## config.mk

```make
export PLATFORM = ihp-sg13g2
export DESIGN_NAME = hs32_mem_arbiter
export DESIGN_NICKNAME = d
export VERILOG_FILES = /design/src/rtl/hs32_mem_arbiter.sv
export SDC_FILE = /design/constraint.sdc
export NUM_CORES = 1
export LEC_CHECK = 0
export BUFFER_PORTS_ARGS = -buffer_cell sg13g2_buf_4
export CORE_UTILIZATION = 46
export CTS_CLUSTER_SIZE = 7
export DETAILED_ROUTE_END_ITERATION = 8
export GPL_TIMING_DRIVEN = 0
export HOLD_SLACK_MARGIN = 0.15
export MAX_ROUTING_LAYER = Metal4
export PLACE_DENSITY = 0.76
export SLEW_MARGIN = 20
export SYNTH_ARGS = -nofsm -noshare
export SYNTH_HDL_FRONTEND = slang
export SYNTH_SLANG_ARGS = --single-unit
```

## constraint.sdc

```tcl
create_clock -name clk -period 1.2 [get_ports clk]
set_clock_uncertainty 0.15 [all_clocks]
set_input_delay 0.12 -clock clk [delete_from_list [all_inputs] [get_ports clk]]
set_output_delay 0.12 -clock clk [all_outputs]
set_load 0.05 [all_outputs]
```

## src/rtl/hs32_mem_arbiter.sv

```systemverilog
// rtl/hs32_mem_arbiter.sv - round-robin two-port memory arbiter for the HS32 core
// One transaction in flight at a time; a saturating counter aborts a bus that never acks.
module hs32_mem_arbiter #(
  parameter int TIMEOUT = 255,
  parameter int TW      = 8
) (
  input  logic        clk,
  input  logic        reset,
  input  logic [31:0] i_addr,
  input  logic        i_reqm,
  output logic [31:0] i_dtr,
  output logic        i_ackm,
  output logic        i_err,
  input  logic [31:0] d_addr,
  input  logic [31:0] d_dtw,
  input  logic        d_rw,
  input  logic        d_reqm,
  output logic [31:0] d_dtr,
  output logic        d_ackm,
  output logic        d_err,
  output logic [31:0] addr,
  output logic [31:0] dtw,
  output logic        rw,
  output logic        reqm,
  input  logic [31:0] dtr,
  input  logic        ackm
);

  typedef enum logic [1:0] {IDLE, BUSY, RESP} state_t;

  localparam logic [TW-1:0] TO_LIM = TW'(TIMEOUT);

  state_t      state_q, state_d;
  logic        last_q, last_d;
  logic        win_q, win_d;
  logic [TW-1:0] cnt_q, cnt_d;
  logic [31:0] addr_q, addr_d;
  logic [31:0] dtw_q, dtw_d;
  logic        rw_q, rw_d;
  logic        reqm_q, reqm_d;
  logic [31:0] i_dtr_q, i_dtr_d;
  logic [31:0] d_dtr_q, d_dtr_d;
  logic        i_ack_q, i_ack_d;
  logic        d_ack_q, d_ack_d;
  logic        i_err_q, i_err_d;
  logic        d_err_q, d_err_d;

  logic          grant;
  logic          grant_port;
  logic [TW-1:0] cnt_inc;
  logic          expire;

  // On a tie the port that did not win last time is served.
  always_comb begin
    grant      = i_reqm | d_reqm;
    grant_port = (i_reqm && d_reqm) ? ~last_q : d_reqm;
    cnt_inc    = (cnt_q == {TW{1'b1}}) ? cnt_q : cnt_q + 1'b1;
    expire     = (TIMEOUT != 0) && (cnt_inc == TO_LIM);
  end

  always_ff @(posedge clk) begin
    if (reset) begin
      state_q <= IDLE;
      last_q  <= 1'b1;
      win_q   <= 1'b0;
      cnt_q   <= '0;
      addr_q  <= '0;
      dtw_q   <= '0;
      rw_q    <= 1'b0;
      reqm_q  <= 1'b0;
      i_dtr_q <= '0;
      d_dtr_q <= '0;
      i_ack_q <= 1'b0;
      d_ack_q <= 1'b0;
      i_err_q <= 1'b0;
      d_err_q <= 1'b0;
    end else begin
      state_q <= state_d;
      last_q  <= last_d;
      win_q   <= win_d;
      cnt_q   <= cnt_d;
      addr_q  <= addr_d;
      dtw_q   <= dtw_d;
      rw_q    <= rw_d;
      reqm_q  <= reqm_d;
      i_dtr_q <= i_dtr_d;
      d_dtr_q <= d_dtr_d;
      i_ack_q <= i_ack_d;
      d_ack_q <= d_ack_d;
      i_err_q <= i_err_d;
      d_err_q <= d_err_d;
    end
  end

  always_comb begin
    state_d = state_q;
    case (state_q)
      IDLE:    if (grant) state_d = BUSY;
      BUSY:    if (ackm || expire) state_d = RESP;
      RESP:    state_d = IDLE;
      default: state_d = IDLE;
    endcase
  end

  always_comb begin
    last_d  = last_q;
    win_d   = win_q;
    cnt_d   = cnt_q;
    addr_d  = addr_q;
    dtw_d   = dtw_q;
    rw_d    = rw_q;
    reqm_d  = reqm_q;
    i_dtr_d = i_dtr_q;
    d_dtr_d = d_dtr_q;
    i_ack_d = 1'b0;
    d_ack_d = 1'b0;
    i_err_d = 1'b0;
    d_err_d = 1'b0;
    case (state_q)
      IDLE: begin
        if (grant) begin
          win_d  = grant_port;
          last_d = grant_port;
          cnt_d  = '0;
          reqm_d = 1'b1;
          addr_d = grant_port ? d_addr : i_addr;
          dtw_d  = grant_port ? d_dtw : 32'h0;
          rw_d   = grant_port & d_rw;
        end
      end
      BUSY: begin
        cnt_d = cnt_inc;
        // A real ack in the expiry cycle takes priority over the abort.
        if (ackm) begin
          reqm_d = 1'b0;
          if (win_q) begin
            d_dtr_d = dtr;
            d_ack_d = 1'b1;
          end else begin
            i_dtr_d = dtr;
            i_ack_d = 1'b1;
          end
        end else if (expire) begin
          reqm_d = 1'b0;
          if (win_q) begin
            d_dtr_d = 32'h0;
            d_ack_d = 1'b1;
            d_err_d = 1'b1;
          end else begin
            i_dtr_d = 32'h0;
            i_ack_d = 1'b1;
            i_err_d = 1'b1;
          end
        end
      end
      default: ;
    endcase
  end

  assign addr   = addr_q;
  assign dtw    = dtw_q;
  assign rw     = rw_q;
  assign reqm   = reqm_q;
  assign i_dtr  = i_dtr_q;
  assign d_dtr  = d_dtr_q;
  assign i_ackm = i_ack_q;
  assign d_ackm = d_ack_q;
  assign i_err  = i_err_q;
  assign d_err  = d_err_q;

endmodule

```

==> results of run 1 <==
-- report_power, final --
part / switching (mW) / internal [mW]
clock network: 1.95 / 3.99
registers: 0.137 / 6.95
logic: 1.47 / 1.40
-- flip-flops by register name (all words and copies together), names as in the netlist --
| register | cells |
|---|---|
| state_q | 2 |
| addr | 32 |
| dtw | 32 |
| reqm | 1 |
| d_dtr | 32 |
| i_dtr | 32 |
| cnt_q | 8 |
| last_q | 1 |
| i_ackm | 1 |
| rw | 1 |
| i_err | 1 |
| win_q | 1 |
| d_err | 1 |
| d_ackm | 1 |
-- critical path, stage by stage (launching register included) --
cell	delay [ns]
dfrbpq_2	0.20
and4_2	0.22
a21oi_2	0.09
buf_8	0.10
buf_16	0.07
buf_16	0.07
buf_16	0.07
buf_4	0.08
o21ai_1	0.17
a21oi_1	0.09
-- cell usage in the layout (no fill, tap or decap) --
cell type / instances
a21oi_2: 5
and3_1: 33
a22oi_1: 35
and3_2: 2
buf_4: 284
a21o_1: 3
nand2b_1: 3
dfrbpq_1: 137
dlygate4sd3_1: 159
nor4_1: 3
nor2b_2: 2
or2_1: 1
tiehi: 146
nand3b_1: 1
buf_1: 96
nand3_1: 67
nand4_1: 3
and4_1: 1
inv_2: 2
nand2b_2: 1
nor3_1: 1
buf_16: 32
inv_1: 17
o21ai_1: 107
buf_2: 31
nor2_1: 36
dfrbpq_2: 9
buf_8: 67
and4_2: 2
nand2_1: 7
dlygate4sd2_1: 2
nand2_2: 4
nor3_2: 2
and2_1: 1
nor2_2: 6
a21oi_1: 133
-- path summary, 6_finish.rpt --
kind,slack (ns),to
worst min-delay path,0.16,d_dtr[14]$_SDFFE_PP0P_
worst max-delay path,-0.24,i_dtr[15]$_SDFFE_PP0P_
worst min register to register,0.16,d_dtr[14]$_SDFFE_PP0P_
worst max register to register,-0.24,i_dtr[15]$_SDFFE_PP0P_
-- cells by family (layout without fill, tap and decap cells) --
family          count (synthesis)  count (layout)
compound gates                283             283
buf+inv                        80             690
flops                         146             146
other cells                     1             146
simple gates                  176             176
-- area by class of cell --
cell class | count | area, sq um | area share (%)
timing repair buffer | 555 | 8300 | 35.3
sequential | 146 | 7170 | 30.5
multi-input combinational | 459 | 4390 | 18.7
clock buffer | 49 | 1500 | 6.40
tie | 146 | 1060 | 4.51
buffer | 67 | 953 | 4.06
clock inverter | 14 | 76.2 | 0.324
inverter | 5 | 30.8 | 0.131
-- what timing repair did --
action                                  CTS  global route
setup buffers                            31            36
hold buffers                            161             1
resized for setup                        97            90
endpoints found under the setup margin  132           137
pin swaps                               105            66
endpoints found under the hold margin   142            15
-- per-layer routing --
layer	routed length (um)	track usage [%]	share of wire (%)
Metal2	26900	37.6	51
Metal3	20100	20.1	38
Metal4	5390	1.50	10
Metal5	0	-	0
==> metrics.md, run 1 <==
| Metric | Value |
|---|---|
| DRC Markers | 0 |
| Total track usage | 19.8% |
| Worst Setup SP | cnt_q[7]$_SDFFE_PP0P_ |
| Maximum fanout along the worst path | 4 |
| Setup WS post-layout | -0.237 ns |
| Worst-Margin Slew | 0.298 ns |
| RSZ-0062 raised after global routing | true |
| Clock buffer depth | 3 |
| Finished Layout Cells | 1441 |
| PwrDens | 677 nW/um^2 |
| Antenna fix cells | 0 |
| CP required | 1.30 ns |
| Synth top cells by count | 146 x dfrbpq_1, 137 x a21oi_1, 107 x o21ai_1 |
| Compound-Gate Fraction of Synth Area | 21.4% |
| Clk sinks | 146 |
| Grt ovf | 0 |
| Detailed Routing Iterations Pass 1 | 5 |
| H-tree lvl count | 5 |
| Number of fill cells | 607 |
| Xor/xnor cell area share of the yosys netlist | 0% |
| Clk root buf | buf_8 |
| Clock-pin transition on the worst setup and hold timing paths | 0.03 ns |
| Seq cells post-synth | 146 |
| Starting Density | 47.7% |
| First-pass GRT wire length | 64400 um |
| Die height | 199 um |
| Hold path depth | 2 |
| Critical Path AT | 1.54 ns |
| Core area | 25900 sq um |
| ANT nets after route | 0 |
| Post-Synthesis Cells | 686 |
| CTS tree | done |
| CP Capture Type | register |
| Layout area overhead | 90.2% |
| Area contributors post-synth | dfrbpq_1 58%, a21oi_1 10%, o21ai_1 7.9% |
| Max-fanout violation count | 1 |
| Std cell rows | 42 |
| Die width | 199 um |
| Initial antenna violation count | 0 |
| Worst VDD drop | 16.0 mV |
| RePlAce Congestion | 0.701 |
| Final layout net count | 1563 |
| Worst r2r src | cnt_q[7]$_SDFFE_PP0P_ |
| Relative slew slack | 88.1% |
| Static leakage | 471 nW |
| Most common flop cell mapped by yosys | dfrbpq_1 |
| YS warnings | 1 |
| Final hold vios | 0 |
| Fin. max-slew vios | 0 |
| Initial drt markers | 1108 |
| DP Cell Count | 1160 |
| FMAX | 696 MHz |
| Minimum clock period | 1.44 ns |
| Port Buf Inserts | 264 |
| Dominant cell type by area after synthesis | dfrbpq_1 |
| R2R cell count | 9 |
| Well Taps | 0 |
| Mapped Avg Cell Area | 18.0 sq um |
| Final instance area | 23500 sq um |
| Final core utilization | 90.7% |
| Sequential share of the synthesized area | 57.9% |
| Tcrit/Tclk final | 120% |
| Synth cell types | 30 |
| Layout cell share with drive strength beyond 1 | 31.2% |
| Routed WL per cell | 36.3 um |
| DP HPWL | 27100 um |
| Simple-gate area share of the yosys netlist | 13.6% |
| Clk Latency, worst-skew pair | 0.37 ns |
| Hold Crit Start | d_dtr[14]$_SDFFE_PP0P_ |
| Critical path type | register to register |
| CP Launch Type | register |
| Setup violators final | 123 |
| # IOs | 268 |
| Number of global-route vias before repair | 8452 |
| Placed cell area | 17700 sq um |
| Failing checks | fanout limit, setup timing |
| Largest net degree at the start of global routing | 17 |
| Via density per instance | 6.37 |
| Post-place setup slack | -0.570 ns |
| Status | finished with violations |
| Largest family of logic cells by synthesized area | compound AO/OA/AOI/OAI gates |
| Worst hold path type | register to register |
| Cts bufs inserted | 49 |
| Post-Syn Area | 12300 sq um |
| Max cap viols | 0 |
| Drt total wl | 52300 um |
| Setup TNS | -11.50 ns |
| Post-synth top area share | 57.9% |
| Die ar. | 39500 sq um |
| Hold_ws | 0.156 ns |
| Cell with the most instances after synthesis | dfrbpq_1 |
| Total number of vias | 9180 |
| Mux cell area share after synthesis | 0% |
| Power Total | 15.9 mW |
Note: power is estimated with default switching activity, not from simulation.
==> run 2: changes to the inputs <==
--- a/config.mk
+++ b/config.mk
@@ -5,6 +5,7 @@
 export SDC_FILE = /design/constraint.sdc
 export NUM_CORES = 1
 export LEC_CHECK = 0
+export ABC_AREA = 1
 export BUFFER_PORTS_ARGS = -buffer_cell sg13g2_buf_4
 export CORE_UTILIZATION = 46
 export CTS_CLUSTER_SIZE = 7
==> run 2 against run 1 <==
Compared with the run above: the flow still finishes with violations (fanout limit, setup timing); non-clock buffer count decreased by 15; critical endpoint is now i_dtr[29]$_SDFFE_PP0P_; largest cell class unchanged; sequential power increased by 1%; register-to-register slack got worse by 0.55 ns.
==> metrics.md, run 2 <==
| Metric | Value |
|---|---|
| H-tree lvl count | 5 |
| Grt ovf | 0 |
| Maximum fanout along the worst path | 8 |
| Via density per instance | 6.73 |
| PwrDens | 669 nW/um^2 |
| Layout cell share with drive strength beyond 1 | 37.0% |
| Worst VDD drop | 14.2 mV |
| Synth cell types | 24 |
| FMAX | 504 MHz |
| Final hold vios | 0 |
| Most frequent cells in the layout | 269 x buf_4, 155 x dlygate4sd3_1, 151 x nand2_1 |
| Power Total | 16.7 mW |
| Max cap viols | 0 |
| Worst-Margin Slew | 0.312 ns |
| CP Capture Type | register |
| Die width | 201 um |
| Die height | 201 um |
| Finished Layout Cells | 1549 |
| Metal4 wire len | 10400 um |
| Clk Latency, worst-skew pair | 0.38 ns |
| Failing checks | fanout limit, setup timing |
| Largest net degree at the start of global routing | 17 |
| Post-synth top area share | 56.6% |
| Setup WS post-layout | -0.784 ns |
| RSZ-0062 raised after global routing | true |
| Max incr delay on CP | 0.21 ns |
| Core area | 26800 sq um |
| Clock buffer depth | 3 |
| CP Launch Type | register |
| Relative slew slack | 87.5% |
| WL Metal2 | 28300 um |
| WP buf/inv | 6 |
| Layout area overhead | 97.9% |
| Initial antenna violation count | 0 |
| Most common flop cell mapped by yosys | dfrbpq_1 |
| Drt total wl | 64600 um |
| Commonest non-fill, non-tap cell in the layout | buf_4 |
| YS warnings | 1 |
| Critical Path AT | 2.08 ns |
| RePlAce Congestion | 0.784 |
| Antenna fix cells | 0 |
| Cell Chain, Critical Path | inv_2 -> nor3_2 -> nand4_1 -> buf_4 -> a21oi_2 -> nand3_1 -> nand2_2 -> buf_8 -> nand2_2 -> nor2_2 -> buf_2 -> buf_8 -> buf_16 -> nand2_2 -> nor2b_1 |
| Number of global-route vias before repair | 9146 |
| Tcrit/Tclk final | 165% |
| Clk sinks | 146 |
| Seq cells post-synth | 146 |
| Initial drt markers | 1416 |
| First-pass GRT wire length | 73700 um |
| Well Taps | 0 |
| Post-Synthesis Cells | 801 |
| CP dominant cell by count | nand2_2 |
| Mapped Avg Cell Area | 15.8 sq um |
| Clock-pin transition on the worst setup and hold timing paths | 0.03 ns |
| Max-fanout violation count | 1 |
| Static leakage | 493 nW |
| DRC Markers | 0 |
| Minimum clock period | 1.98 ns |
| Starting Density | 47.1% |
| Total track usage | 23.0% |
| Total number of vias | 10400 |
| Cts bufs inserted | 49 |
| Critical path type | register to register |
| # IOs | 268 |
| Routed WL per cell | 41.7 um |
| DP HPWL | 29300 um |
| Setup violators final | 146 |
| Std cell rows | 43 |
| Cell with the most instances after synthesis | nand2_1 |
| CTS tree | done |
| WL Metal3 | 25900 um |
| Synth top cells by count | 168 x nand2_1, 146 x dfrbpq_1, 134 x nor2_1 |
| Delay-heaviest family, CP | simple AND/OR/NAND/NOR gates |
| Slowest CP cell | dfrbpq_1 |
| ANT nets after route | 0 |
| Sequential share of the synthesized area | 56.6% |
| Hold_ws | 0.156 ns |
| Fin. max-slew vios | 0 |
| Status | finished with violations |
| Dominant cell type by area after synthesis | dfrbpq_1 |
| DP Cell Count | 1272 |
| Port Buf Inserts | 266 |
| Clk root buf | buf_8 |
| Area contributors post-synth | dfrbpq_1 57%, nand2_1 9.7%, nor2_1 7.7% |
| Worst hold path type | register to register |
| CP required | 1.29 ns |
| Detailed Routing Iterations Pass 1 | 5 |
| Post-Syn Area | 12600 sq um |
| Final layout net count | 1671 |
| Die ar. | 40300 sq um |
## run 2: repair_timing
item	CTS	global route
endpoints found under the hold margin	143	5
endpoints found under the setup margin	140	146
setup buffers	56	30
cloned	0	0
hold buffers	156	1
gates resized for setup	155	149
pin swaps	13	27
## run 2: cell type report
cell class / count / area (sq um)
inverter: 38 / 245
fill: 475 / 1850
tie: 146 / 1060
sequential: 146 / 7160
timing repair buffer: 545 / 8700
multi-input combinational: 549 / 5210
clock buffer: 49 / 1500
buffer: 62 / 1040
clock inverter: 14 / 76.2
## run 2: cells by family (layout without fill, tap and decap cells)
group | count (synthesis) | after routing | synth area share [%]
simple gates | 395 | 395 | 25.1
other cells | 1 | 146 | 0.0575
buf+inv | 105 | 708 | 6.51
compound gates | 152 | 152 | 11.5
xor+xnor | 2 | 2 | 0.230
flops | 146 | 146 | 56.6
## run 2: worst paths after layout
path,from,to,slack [ns],depth (start not counted)
max,cnt_q[2]$_SDFFE_PP0P_,i_dtr[29]$_SDFFE_PP0P_,-0.78,15
min reg2reg,d_dtr[22]$_SDFFE_PP0P_,d_dtr[22]$_SDFFE_PP0P_,0.16,2
max reg2reg,cnt_q[2]$_SDFFE_PP0P_,i_dtr[29]$_SDFFE_PP0P_,-0.78,15
min,d_dtr[22]$_SDFFE_PP0P_,d_dtr[22]$_SDFFE_PP0P_,0.16,2
## run 2: report_power, final
| group | switching (mW) | internal [mW] |
|---|---|---|
| Sequential | 0.181 | 6.99 |
| Combinational | 1.86 | 1.61 |
| Clock | 2.08 | 3.99 |
## run 2: stage by stage
stage	worst slack [ns]	TNS [ns]	utilization, %	area, sq um
floorplan	-0.367	-22.46	-	13900
global placement	-0.617	-49.88	66.1	17700
detailed placement	-0.873	-68.09	67.8	18200
CTS	-0.520	-37.16	88.9	23900
global route	-0.843	-72.60	93.1	25000
finish	-0.784	-63.57	93.1	25000
## run 2: worst register-to-register path: cells and delay by family (launching register included)
kind,cells,stage delay (ns)
and+or+nand+nor,8,0.88
buffers and inverters,6,0.57
DFF,1,0.21
AOI/OAI and AO/OA,1,0.06
## run 2: metal layers
| metal | part of all wire (%) | track usage, % | vias up |
|---|---|---|---|
| Metal4 | 16 | 1.87 | 0 |
| Metal1 | - | - | 4116 |
| Metal2 | 44 | 42.5 | 5109 |
| Metal3 | 40 | 24.4 | 1193 |
| Metal5 | 0 | - | - |
==> run 3: changes to the inputs <==
--- a/config.mk
+++ b/config.mk
@@ -5,15 +5,16 @@
 export SDC_FILE = /design/constraint.sdc
 export NUM_CORES = 1
 export LEC_CHECK = 0
-export ABC_AREA = 1
+export ABC_AREA = 0
 export BUFFER_PORTS_ARGS = -buffer_cell sg13g2_buf_4
-export CORE_UTILIZATION = 46
+export CORE_UTILIZATION = 47
+export CTS_BUF_LIST = sg13g2_buf_2
 export CTS_CLUSTER_SIZE = 7
 export DETAILED_ROUTE_END_ITERATION = 8
 export GPL_TIMING_DRIVEN = 0
 export HOLD_SLACK_MARGIN = 0.15
 export MAX_ROUTING_LAYER = Metal4
-export PLACE_DENSITY = 0.76
+export PLACE_DENSITY = 0.78
 export SLEW_MARGIN = 20
 export SYNTH_ARGS = -nofsm -noshare
 export SYNTH_HDL_FRONTEND = slang
==> run 3 against run 2 <==
Compared with the run above: the flow still finishes with violations (fanout limit, setup timing); global-route usage is 0.13 points higher; wire length fell by 0.70%; fmax rose by 32%; setup slack better by 0.48 ns; clock power down 59%; final cell count is 0.19% higher; critical path depth shrank 7; core utilization grew 3.5 points; largest power group unchanged.
==> metrics.md, run 3 (same netlist as run 1, synthesis figures left out) <==
| Metric | Value |
|---|---|
| Grt ovf | 0 |
| CP required | 1.38 ns |
| Port Buf Inserts | 264 |
| First-pass GRT wire length | 73000 um |
| H-tree lvl count | 5 |
| Final hold vios | 0 |
| Metal2 GRT Util | 44.6% |
| Setup WS post-layout | -0.299 ns |
| GRT Metal4 Usage | 3.64% |
| Antenna fix cells | 0 |
| PwrDens | 524 nW/um^2 |
| Failing checks | fanout limit, setup timing |
| Final core utilization | 96.6% |
| Routed WL per cell | 41.3 um |
| Metal3 usage | 21.7% |
| Relative slew slack | 88.7% |
| FMAX | 667 MHz |
| Maximum fanout along the worst path | 8 |
| Die height | 197 um |
| Clk Latency, worst-skew pair | 0.47 ns |
| Drt total wl | 64100 um |
| Final layout net count | 1674 |
| Clock-pin transition on the worst setup and hold timing paths | 0.08 ns |
| Starting Density | 48.1% |
| Hold Crit Start | ackm |
| Critical Path AT | 1.68 ns |
| Detailed Routing Iterations Pass 1 | 5 |
| Final instance area | 24800 sq um |
| Power Total | 13.0 mW |
| Total number of vias | 10800 |
| CTS tree | done |
| Minimum clock period | 1.50 ns |
| Most Crowded Layer GR | Metal2 |
| Initial drt markers | 1670 |
| Worst r2r src | state_q[0]$_SDFFE_PP0P_ |
| Gate power share | 26.9% |
| Clock power frac | 19.1% |
| Sw Ratio | 26.8% |
| # IOs | 268 |
| Largest net degree at the start of global routing | 17 |
| Layout area overhead | 101% |
| Core area | 25700 sq um |
| Worst VDD drop | 8.27 mV |
| Commonest non-fill, non-tap cell in the layout | buf_4 |
| Post-place setup slack | -0.578 ns |
| Clock buffer depth | 3 |
| RePlAce Congestion | 0.695 |
| RSZ-0062 raised after global routing | true |
| Worst-Margin Slew | 0.283 ns |
| DRC Markers | 0 |
| Die ar. | 38800 sq um |
| Die width | 197 um |
| Worst Setup SP | state_q[0]$_SDFFE_PP0P_ |
| Number of global-route vias before repair | 9066 |
| DP Cell Count | 1160 |
| Status | finished with violations |
| Total track usage | 23.2% |
| Well Taps | 0 |
| DP HPWL | 27200 um |
| CP Capture Type | register |
| ANT nets after route | 0 |
| Internal power | 9.51 mW |
| Initial antenna violation count | 0 |
| Fin. max-slew vios | 0 |
| Placed cell area | 17700 sq um |
| Hold_ws | 0.174 ns |
| Std cell rows | 42 |
| Cts bufs inserted | 49 |
| Clk root buf | buf_2 |
| Sequential share of power | 54.0% |
| Setup violators final | 135 |
| Setup TNS | -19.68 ns |
| Static leakage | 437 nW |
| CP Launch Type | register |
| Max cap viols | 0 |
| NetSw | 3.48 mW |
| Critical path type | register to register |
| Worst hold path type | primary input to register |
| Layout cell share with drive strength beyond 1 | 31.9% |
| Via density per instance | 6.97 |
| Clk sinks | 146 |
| Tcrit/Tclk final | 125% |
| Finished Layout Cells | 1552 |
| Max-fanout violation count | 1 |
| Most frequent cells in the layout | 281 x buf_4, 250 x dlygate4sd3_1, 146 x tiehi |
[run 3: changes by cell type in the layout (fill, tap and decap cells not counted), sizes merged, moves of 30 or more]
cell / previous run / this run
nand2: 183 / 11
dlygate4sd3: 155 / 250
nor2: 136 / 42
a21oi: 72 / 138
o21ai: 44 / 107
nand3: 6 / 67
nand4: 48 / 3
and3: 0 / 35
inv: 52 / 19
buf: 501 / 531
[run 3: final timing paths]
path,to,slack (ns),cells past startpoint
hold reg to reg,i_dtr[14]$_SDFFE_PP0P_,0.19,2
hold / removal,reqm$_SDFFE_PP0P_,0.17,5
setup / recovery,d_dtr[4]$_SDFFE_PP0P_,-0.30,8
setup reg to reg,d_dtr[4]$_SDFFE_PP0P_,-0.30,8
[run 3: power groups by stage]
stage | clock, mW | combinational, mW | sequential (mW)
CTS | 2.12 | 2.60 | 7.00
floorplan | 0 | 0.626 | 7.50
global route | 2.60 | 3.60 | 7.02
global placement | 0 | 1.80 | 7.10
finish | 2.48 | 3.50 | 7.02
detailed placement | 0 | 1.90 | 7.11
[run 3: area by class of cell]
| class | instances | area (sq um) |
|---|---|---|
| clock inverter | 14 | 76.2 |
| clock buffer | 49 | 445 |
| inverter | 5 | 30.8 |
| buffer | 67 | 1190 |
| fill | 303 | 873 |
| tie | 146 | 1060 |
| sequential | 146 | 7170 |
| multi-input combinational | 459 | 4520 |
| timing repair buffer | 666 | 10300 |
[run 3: routing by layer]
metal	routed length [um]	vias to the layer above
Metal3	23000	1416
Metal4	11800	0
Metal1	-	4172
Metal5	0	-
Metal2	29300	5237
[run 3: repair_timing]
action / CTS / global route
pin swaps: 106 / 101
hold endpoints to repair: 146 / 53
resized for setup: 103 / 166
hold buffers: 240 / 13
endpoints found under the setup margin: 130 / 146
setup buffers: 27 / 66
[run 3: critical path, stage by stage, from the launching register on]
cell and delay (ns):
dfrbpq_2 0.23, buf_2 0.09, nand2b_2 0.09, nor2_2 0.14, buf_2 0.12, buf_2 0.11, buf_8 0.10, nand3_1 0.16
a21oi_1 0.17
